`src/rtl/io_port_ctrl.sv`:
```
// Memory-mapped I/O port: a registered output, a synchronized input with
// change-detect interrupt, and a saturating change counter, sharing the processor bus with data memory.
module io_port_ctrl #(
   parameter int                NBITS     = 8,
   parameter logic [NBITS-3:0]  DATA_ADDR = {(NBITS-2){1'b1}},
   parameter logic [NBITS-3:0]  STAT_ADDR = DATA_ADDR - (NBITS-2)'(1),
   parameter logic [NBITS-3:0]  CNT_ADDR  = DATA_ADDR - (NBITS-2)'(2)
) (
   input  logic              clock,
   input  logic              reset,
   input  logic [NBITS-3:0]  addr,
   input  logic [NBITS-1:0]  wdata,
   input  logic              wren,
   input  logic [NBITS-1:0]  mem_q,
   output logic [NBITS-1:0]  rdata,
   output logic              mem_wren,
   input  logic [NBITS-1:0]  entrada,
   output logic [NBITS-1:0]  saida,
   output logic              interrupt
);

   logic              sel_data;
   logic              sel_stat;
   logic              sel_cnt;
   logic              io;
   logic              wr_data;
   logic              wr_stat;
   logic              wr_cnt;
   logic [NBITS-1:0]  sync1;
   logic [NBITS-1:0]  sync2;
   logic [NBITS-1:0]  prev;
   logic              change;
   logic              event_hit;
   logic              pending;
   logic              enable;
   logic [NBITS-1:0]  count;

   assign sel_data = (addr == DATA_ADDR);
   assign sel_stat = (addr == STAT_ADDR);
   assign sel_cnt  = (addr == CNT_ADDR);
   assign io       = sel_data | sel_stat | sel_cnt;

   assign mem_wren = wren & ~io;
   assign wr_data  = wren & sel_data;
   assign wr_stat  = wren & sel_stat;
   assign wr_cnt   = wren & sel_cnt;

   assign change    = (sync2 != prev);
   assign event_hit = enable & change;

   // entrada is asynchronous; nothing downstream looks at it before sync2.
   always_ff @(posedge clock) begin
      if (reset) begin
         sync1 <= '0;
         sync2 <= '0;
         prev  <= '0;
      end else begin
         sync1 <= entrada;
         sync2 <= sync1;
         prev  <= sync2;
      end
   end

   always_ff @(posedge clock) begin
      if (reset) begin
         saida <= '0;
      end else if (wr_data) begin
         saida <= wdata;
      end
   end

   always_ff @(posedge clock) begin
      if (reset) begin
         enable <= 1'b0;
      end else if (wr_stat) begin
         enable <= wdata[1];
      end
   end

   // A new event beats a same-cycle write-1-to-clear so no change is lost.
   always_ff @(posedge clock) begin
      if (reset) begin
         pending <= 1'b0;
      end else if (event_hit) begin
         pending <= 1'b1;
      end else if (wr_stat && wdata[0]) begin
         pending <= 1'b0;
      end
   end

   // Clearing beats a same-cycle increment; the count sticks at all-ones.
   always_ff @(posedge clock) begin
      if (reset) begin
         count <= '0;
      end else if (wr_cnt) begin
         count <= '0;
      end else if (event_hit && (count != {NBITS{1'b1}})) begin
         count <= count + NBITS'(1);
      end
   end

   assign interrupt = pending & enable;

   always_comb begin
      rdata = mem_q;
      if (sel_data) begin
         rdata = sync2;
      end else if (sel_stat) begin
         rdata = {{(NBITS-2){1'b0}}, enable, pending};
      end else if (sel_cnt) begin
         rdata = count;
      end
   end

endmodule

```
`config.mk`:
```
export PLATFORM = ihp-sg13g2
export DESIGN_NAME = io_port_ctrl
export DESIGN_NICKNAME = d
export VERILOG_FILES = /design/src/rtl/io_port_ctrl.sv
export SDC_FILE = /design/constraint.sdc
export NUM_CORES = 1
export LEC_CHECK = 0
export BUFFER_PORTS_ARGS = -buffer_cell sg13g2_buf_2
export CORE_ASPECT_RATIO = 1.1
export CORE_MARGIN = 22
export CORE_UTILIZATION = 50
export DETAILED_ROUTE_END_ITERATION = 16
export HOLD_SLACK_MARGIN = 0.02
export PLACE_DENSITY = 0.76
export SLEW_MARGIN = 20
export SYNTH_ARGS = -nofsm -noshare
export SYNTH_HDL_FRONTEND = slang
export SYNTH_SLANG_ARGS = --single-unit
```
`constraint.sdc`:
```
create_clock -name clock -period 1.3 [get_ports clock]
set_clock_uncertainty 0.1 [all_clocks]
set_input_delay 0.065 -clock clock [delete_from_list [all_inputs] [get_ports clock]]
set_output_delay 0.065 -clock clock [all_outputs]
set_load 0.05 [all_outputs]
```
==> impl_metrics.yaml, run 1 <==
sta:
  drv_fanout: 0
  hold_viol: 0
  fmaxAchievable_mhz: 861
  rsz0062_at_grt: "no"
  fin_setup_tns_ns: 0
  finalCritPeriodShare_pct: 89.4
  worst_slew_pin_slew_ns: 0.285
  setup_viol: 0
  finalMaxSlewViolations: 0
  maxSlewHeadroom_pct: 88.6
  fin_crit_ns: 1.16
floorplan:
  row_count: 23
  die_y_um: 134
  dieArea_um2: 16800
  core_um2: 7090
  die_x_um: 126
  tap_cells: 0
  start_util_pct: 51.7
  ios: 51
place:
  place.gp.congestion: 0.501
  io_buffer_count: 50
  post-dp-hpwl_mm: 5.12
  dp_cells: 295
cts:
  tritoncts: "done"
  clk_latency_ns: 0.23
  cts.clk_slew.worst_paths_ns: 0.05
  root_buffer: "buf_4"
  cts_setup_buffers: 0
  clockBufferDepth: 2
  htreeDepth: 3
  cts.sinks: 42
  cts_buffers: 9
detailed_routing:
  wl_per_cell_um: 20.1
  drt_iter0_markers: 68
  final_antenna_net_count: 0
  routed-via-count: 1562
  drc: 0
  wirelength_mm: 6.57
  firstDrtPassIters: 4
  viasPerCell: 4.79
worst_setup_path:
  crit_cells: 5
  r2r_slack_ns: 0.14
  cp.arrival_ns: 1.18
  endpoint_kind: "register"
  worstPathCellList: "xor2_1 > nor4_2 > a21oi_2 > nand4_1 > mux2_1"
  cp_max_fo: 6
  crit_required_ns: 1.32
  critical_path_class: "reg -> reg"
  start_kind: "register"
  crit_path_max_incr_delay_ns: 0.22
  cp_slowest_cell: "nor4_2"
  r2r_end: "count[3]$_SDFFE_PP0P_"
  reg2reg_from: "sync2[2]$_SDFF_PP0_"
  cp.buffers_inverters: 0
  crit_family: "simple AND/OR/NAND/NOR gates"
  worstRegToRegCells: 5
final_layout:
  drive_gt1_share_pct: 20.2
  nFillCells: 348
  syn_to_final_growth_pct: 32.7
  nets: 355
  instances_no_fill: 326
  utilization_pct: 68.6
  diodes: 0
global_routing:
  grt_max_degree: 9
  gr-total-overflow: 0
  grt_pass1_vias: 1527
  grt_pass1_wl_mm: 9.94
  antenna_found_initial: 0
  grt.total_usage_pct: 5.56
power_and_ir_drop:
  total_power_mw: 2.55
  power_density_nw_per_um2: 524
  ir_drop_v: 0.00473
  p_leak_nw: 167
logic_synthesis:
  yosys.area.top_type_share_pct: 56.1
  yosysUniqueCellTypes: 31
  synth-seq-area-share_pct: 56.1
  synth.most_common_cell: "dfrbpq_1"
  syn_area_um2: 3670
  synth_ff_type: "dfrbpq_1"
  synth_warnings: 1
  netlist_top_cells_area: "dfrbpq_1, mux2_1, nor2b_1, nand2_1, a21oi_1"
  synth_top_area_cell: "dfrbpq_1"
  synth_seq_cells: 42
  avgSynthCellArea_um2: 18.5
  syn_inst: 198
  synthTopCellsByCount: "dfrbpq_1, nand2_1, nor2b_1"
hold_path:
  hp-start: "reset"
  hold_class: "in -> reg"
  holdPathStages: 3
  hold_end: "count[0]$_SDFFE_PP0P_"
flow_run:
  drv_cap: 0
run_status:
  status: "finished clean"
==> layer usage <==
layer / up-vias / wire [um] / GRT usage (%)
Metal4: 0 / 94 / 0
Metal1: 911 / - / -
Metal2: 630 / 4180 / 16.5
Metal5: - / 0 / 0
Metal3: 21 / 2290 / 7.05
==> worst max path at each step <==
| stage | start | to |
|---|---|---|
| 2_1_floorplan | addr[5] | rdata[0] |
| 3_3_place_gp | addr[5] | rdata[3] |
| 3_5_place_dp | addr[5] | rdata[3] |
| 4_1_cts | addr[5] | rdata[3] |
| 5_1_grt | sync2[2]$_SDFF_PP0_ | count[3]$_SDFFE_PP0P_ |
| 6_report | sync2[2]$_SDFF_PP0_ | count[3]$_SDFFE_PP0P_ |
==> cells by family after synthesis <==
logic type / Yosys count / share of synthesized area (%)
mux: 13 / 6.43
buf+inv: 15 / 3.71
compound gates: 30 / 8.06
other cells: 1 / 0.198
flops: 42 / 56.1
simple gates: 88 / 22.0
xor+xnor: 9 / 3.56
==> flip-flops by register name (all words and copies together) (netlist names) <==
register / flops
count: 8
pending: 1
prev: 8
sync2: 8
enable: 1
saida: 8
sync1: 8
==> final cells by class <==
class | count | area [um^2] | share of cell area (%)
clock inverter | 6 | 32.7 | 0.671
clock buffer | 9 | 131 | 2.68
timing repair buffer | 82 | 847 | 17.4
tie | 42 | 305 | 6.26
inverter | 5 | 27.2 | 0.559
sequential | 42 | 2060 | 42.3
multi-input combinational | 140 | 1470 | 30.2
==> worst reg2reg max path: cells and delay by family (launching register included) <==
kind            cells  stage delay [ns]
simple gates        2             0.31
flops               1             0.20
compound gates      1             0.16
mux                 1             0.16
xor+xnor            1             0.12
==> cells in the final DEF (no fill, tap or decap), types with 2 or more instances in the layout <==
master,n
and4_1,3
and2_1,4
dlygate4sd3_1,16
a21oi_1,14
buf_1,15
o21ai_1,10
nand4_1,5
mux2_1,13
tiehi,42
nor4_2,2
inv_1,11
buf_2,50
buf_4,9
dfrbpq_1,42
nand3_1,5
nor2_1,5
nor2b_1,26
nand2_1,30
a21o_1,3
xor2_1,8
==> stage by stage <==
step | setup slack (ns) | hold slack [ns] | cell area (um^2)
floorplan | 0.225 | 0.0551 | 3970
global placement | 0.143 | 0.117 | 4450
detailed placement | 0.135 | 0.118 | 4450
CTS | 0.131 | 0.0335 | 4870
global route | 0.0804 | 0.0412 | 4870
finish | 0.138 | 0.0330 | 4870
==> power breakdown <==
| group | switching [mW] | internal, mW |
|---|---|---|
| combinational | 0.107 | 0.105 |
| clock | 0.290 | 0.268 |
| sequential | 0.00857 | 1.77 |
==> repair_timing <==
action / CTS / global route
hold endpoints to repair: 17 / 0
gates resized for setup: 0 / 0
hold buffers: 16 / 0
Power figures use the tool's default switching activity.
==> run 2, diff against run 1 <==
--- a/config.mk
+++ b/config.mk
@@ -9,8 +9,8 @@
 export CORE_ASPECT_RATIO = 1.1
 export CORE_MARGIN = 22
-export CORE_UTILIZATION = 50
+export CORE_UTILIZATION = 49
 export DETAILED_ROUTE_END_ITERATION = 16
 export HOLD_SLACK_MARGIN = 0.02
-export PLACE_DENSITY = 0.76
+export PLACE_DENSITY = 0.78
 export SLEW_MARGIN = 20
 export SYNTH_ARGS = -nofsm -noshare
==> constraint.sdc (replaced) <==
create_clock -name clock -period 0.95 [get_ports clock]
set_clock_uncertainty 0.1 [all_clocks]
set_input_delay 0.0475 -clock clock [delete_from_list [all_inputs] [get_ports clock]]
set_output_delay 0.0475 -clock clock [all_outputs]
set_load 0.1 [all_outputs]
==> run 2 against run 1 <==
Effect of this change:
- the flow now finishes with violations (negative setup slack)
- critical path type unchanged
- count of clock-buffer cells in the layout unchanged
- largest cell class unchanged
- global-route usage up 0.88 points
- critical endpoint is now pending$_SDFFE_PP0P_
- die area up 1.3%
==> impl_metrics.yaml, run 2 (synthesis results as in run 1) <==
final_layout:
  instances_no_fill: 369
  nFillCells: 258
  layout_commonest_cell: "buf_2"
  final_cell_mix: "buf_2, tiehi, dfrbpq_1"
  design_area_um2: 5840
  utilization_pct: 81.8
  diodes: 0
  drive_gt1_share_pct: 32.2
  regArea_um2: 2080
  multi_input_comb_area_um2: 1520
  syn_to_final_growth_pct: 59.1
  nets: 398
run_status:
  violations: "negative setup slack"
  status: "complete, but fails checks"
detailed_routing:
  final_antenna_net_count: 0
  drc: 0
  routed-via-count: 1850
  wirelength_mm: 8.03
  viasPerCell: 5.01
  wl_per_cell_um: 21.8
  firstDrtPassIters: 4
  drt_iter0_markers: 135
floorplan:
  core_um2: 7140
  ios: 51
  row_count: 23
  die_x_um: 127
  start_util_pct: 51.4
  tap_cells: 0
  dieArea_um2: 17100
  die_y_um: 135
place:
  dp_cells: 321
  place_ws_ns: -0.155
  place.gp.congestion: 0.486
  io_buffer_count: 50
  post-dp-hpwl_mm: 5.82
  placed_area_um2: 5070
worst_setup_path:
  endpoint_kind: "register"
  crit_required_ns: 0.96
  start_kind: "register"
  cp.buffers_inverters: 2
  cp_slowest_cell: "nor4_2"
  cp.arrival_ns: 1.15
  crit_path_max_incr_delay_ns: 0.21
  worstPathCellList: "xor2_1 > nor4_2 > buf_1 > nand2_2 > buf_2 > a22oi_1 > nor2_1"
  cp_max_fo: 4
  critical_path_class: "reg -> reg"
  crit_family: "simple AND/OR/NAND/NOR gates"
global_routing:
  grt_pass1_vias: 1815
  grt.total_usage_pct: 6.44
  antenna_found_initial: 0
  grt_pass1_wl_mm: 11.9
  grt_max_degree: 9
  gr-total-overflow: 0
sta:
  finalMaxSlewViolations: 0
  fin_setup_tns_ns: -2.14
  hold_slack_ns: 0.0656
  setup_viol: 17
  drv_fanout: 0
  fmaxAchievable_mhz: 879
  maxSlewHeadroom_pct: 91.1
  fin_ws_ns: -0.188
  rsz0062_at_grt: "yes"
  worst_slew_pin_slew_ns: 0.222
  finalCritPeriodShare_pct: 120
  fin_crit_ns: 1.14
  hold_viol: 0
power_and_ir_drop:
  total_power_mw: 3.68
  p_leak_nw: 138
  ir_drop_v: 0.0110
  power_density_nw_per_um2: 631
flow_run:
  drv_cap: 0
cts:
  cts.sinks: 42
  tritoncts: "done"
  clk_latency_ns: 0.22
  root_buffer: "buf_4"
  cts.clk_slew.worst_paths_ns: 0.04
  clockBufferDepth: 2
  htreeDepth: 3
  cts_buffers: 9
hold_path:
  hold_class: "in -> reg"
[run 2: per-layer routing]
| layer | up-vias | part of all wire (%) | routed length (um) | track usage [%] |
|---|---|---|---|---|
| Metal1 | 994 | - | - | - |
| Metal2 | 797 | 62 | 4980 | 18.5 |
| Metal3 | 59 | 34 | 2710 | 8.39 |
| Metal4 | 0 | 4.3 | 347 | 0.252 |
| Metal5 | - | 0 | 0 | 0 |
[run 2: report_power, final]
group          internal (mW)  switching, mW
Sequential              2.43         0.0103
Combinational          0.266          0.229
Clock                  0.366          0.380
[run 2: final cells by class]
type                       instances  area share (%)
clock buffer                       9            2.24
clock inverter                     6           0.559
inverter                           5           0.466
multi-input combinational        140            26.0
sequential                        42            35.6
tie                               42            5.22
timing repair buffer             125            29.9
[run 2: worst min-delay path: stages]
cell	delay (ns)
buf_2	0.09
nand4_1	0.07
a22oi_1	0.06
nor2_1	0.05
[run 2: repair_timing]
action,in CTS,in global routing
hold buffers,17,0
resized for setup,24,24
setup endpoints to repair,18,17
endpoints found under the hold margin,18,0
setup buffers,8,9
pin swaps,21,14
[run 2: final timing paths]
| check | cells after the start | startpoint | slack, ns | endpoint |
|---|---|---|---|---|
| max | 7 | prev[1]$_SDFF_PP0_ | -0.19 | pending$_SDFFE_PP0P_ |
| min | 4 | wren | 0.07 | pending$_SDFFE_PP0P_ |
| max reg2reg | 7 | prev[1]$_SDFF_PP0_ | -0.19 | pending$_SDFFE_PP0P_ |
| min reg2reg | 1 | sync1[7]$_SDFF_PP0_ | 0.16 | sync2[7]$_SDFF_PP0_ |
==> run 3, diff against run 2 <==
PLACE_DENSITY = 0.89   (was 0.78)
==> run 3 against run 2 <==
Effect of this change:
- the flow still finishes with violations (negative setup slack)
- total power rose by 1.2%
- critical endpoint is now count[0]$_SDFFE_PP0P_
- fmax shrank 3.2%
- critical path type unchanged
- largest power group unchanged
- core utilization shrank 0.48 points
- non-clock buffer count decreased by 1
- setup slack got worse by 0.037 ns
- via count increased by 7.2%
- clock power increased by 7.0%
==> impl_metrics.yaml, run 3 (synthesis results as in run 1) <==
cts:
  tritoncts: "done"
  htreeDepth: 3
  root_buffer: "buf_4"
  cts.sinks: 42
  clk_latency_ns: 0.24
  cts.clk_slew.worst_paths_ns: 0.05
  cts_buffers: 9
  clockBufferDepth: 2
final_layout:
  nets: 397
  instances_no_fill: 368
  syn_to_final_growth_pct: 58.1
  drive_gt1_share_pct: 31.8
  utilization_pct: 81.3
  final_cell_mix: "buf_2, tiehi, dfrbpq_1"
  layout_commonest_cell: "buf_2"
  diodes: 0
detailed_routing:
  routed-via-count: 1983
  drt_iter0_markers: 93
  wirelength_mm: 9.02
  metal4_length_um: 585
  viasPerCell: 5.39
  highest_layer: "Metal4"
  wl_per_cell_um: 24.5
  metal2_length_mm: 5.23
  drc: 0
  firstDrtPassIters: 4
  wl_metal3_mm: 3.21
  final_antenna_net_count: 0
sta:
  drv_fanout: 0
  finalMaxSlewViolations: 0
  hold_viol: 0
  maxSlewHeadroom_pct: 91.1
  fmaxAchievable_mhz: 851
  finalCritPeriodShare_pct: 124
  worst_slew_pin_slew_ns: 0.222
  fin_setup_tns_ns: -2.68
  fin_ws_ns: -0.225
  fin_crit_ns: 1.18
  setup_viol: 17
  rsz0062_at_grt: "yes"
hold_path:
  hold_class: "in -> reg"
  hp-start: "wren"
place:
  io_buffer_count: 50
  post-dp-hpwl_mm: 5.71
  place.gp.congestion: 0.512
  dp_cells: 325
  place_ws_ns: -0.169
flow_run:
  drv_cap: 0
worst_setup_path:
  reg2reg_from: "prev[7]$_SDFF_PP0_"
  cp_max_fo: 5
  crit_required_ns: 0.96
  cp.arrival_ns: 1.18
  critical_path_class: "reg -> reg"
  cp_slowest_cell: "nor4_2"
  worstSetupStartpoint: "prev[7]$_SDFF_PP0_"
  worstPathCellList: "xor2_1 > nor4_2 > a21oi_2 > buf_2 > xnor2_1 > nor2_1"
  endpoint_kind: "register"
  start_kind: "register"
  crit_path_max_incr_delay_ns: 0.24
floorplan:
  ios: 51
  tap_cells: 0
  die_x_um: 127
  core_um2: 7140
  row_count: 23
  start_util_pct: 51.4
  dieArea_um2: 17100
  die_y_um: 135
power_and_ir_drop:
  total_power_mw: 3.73
  p_leak_nw: 142
  ir_drop_v: 0.00548
  power_density_nw_per_um2: 642
global_routing:
  grt_max_degree: 9
  antenna_found_initial: 0
  grt_pass1_wl_mm: 13.1
  gr-total-overflow: 0
  grt.total_usage_pct: 7.18
  grt_pass1_vias: 1933
run_status:
  status: "complete, but fails checks"
  violations: "negative setup slack"
run 3: what timing repair did:
| action | CTS | global route |
|---|---|---|
| hold buffers | 17 | 0 |
| gates resized for setup | 23 | 24 |
| hold endpoints to repair | 18 | 0 |
| endpoints found under the setup margin | 18 | 19 |
| pin swaps | 14 | 19 |
| setup buffers | 7 | 5 |
run 3: per-layer routing:
| layer | global-route usage, % | vias up |
|---|---|---|
| Metal4 | 0.421 | 0 |
| Metal2 | 20.5 | 903 |
| Metal1 | - | 995 |
| Metal5 | 0 | - |
| Metal3 | 9.31 | 85 |
run 3: path summary, 6_finish.rpt:
kind / to / slack, ns / cells past startpoint
worst min register to register: sync2[0]$_SDFF_PP0_ / 0.15 / 1
worst max register to register: count[0]$_SDFFE_PP0P_ / -0.23 / 6
worst max-delay path: count[0]$_SDFFE_PP0P_ / -0.23 / 6
worst min-delay path: pending$_SDFFE_PP0P_ / 0.08 / 4
run 3: layout make-up:
cell class	count	area, um^2
fill	248	1330
tie	42	305
clock inverter	6	32.7
inverter	5	27.2
timing repair buffer	124	1720
sequential	42	2080
multi-input combinational	140	1520
clock buffer	9	131
run 3: where the power goes:
part / internal (mW) / total [mW] / switching (mW)
clock network: 0.367 / 0.798 / 0.431
registers: 2.43 / 2.44 / 0.0105
logic: 0.254 / 0.487 / 0.233
run 3: critical path: cells and delay by family (launching register included):
| family | cells | cell delay, ns |
|---|---|---|
| AND/OR/NAND/NOR | 2 | 0.30 |
| XOR/XNOR | 2 | 0.21 |
| flip-flops | 1 | 0.18 |
| AO/OA/AOI/OAI | 1 | 0.15 |
| buffers and inverters | 1 | 0.11 |
run 3: metrics by stage:
stage	hold slack, ns	instance area (um^2)
after floorplan	0.0376	4000
after global placement	0.101	5050
after global routing	0.0694	5800
final	0.0769	5800
after CTS	0.0480	5660
after detailed placement	0.101	5050
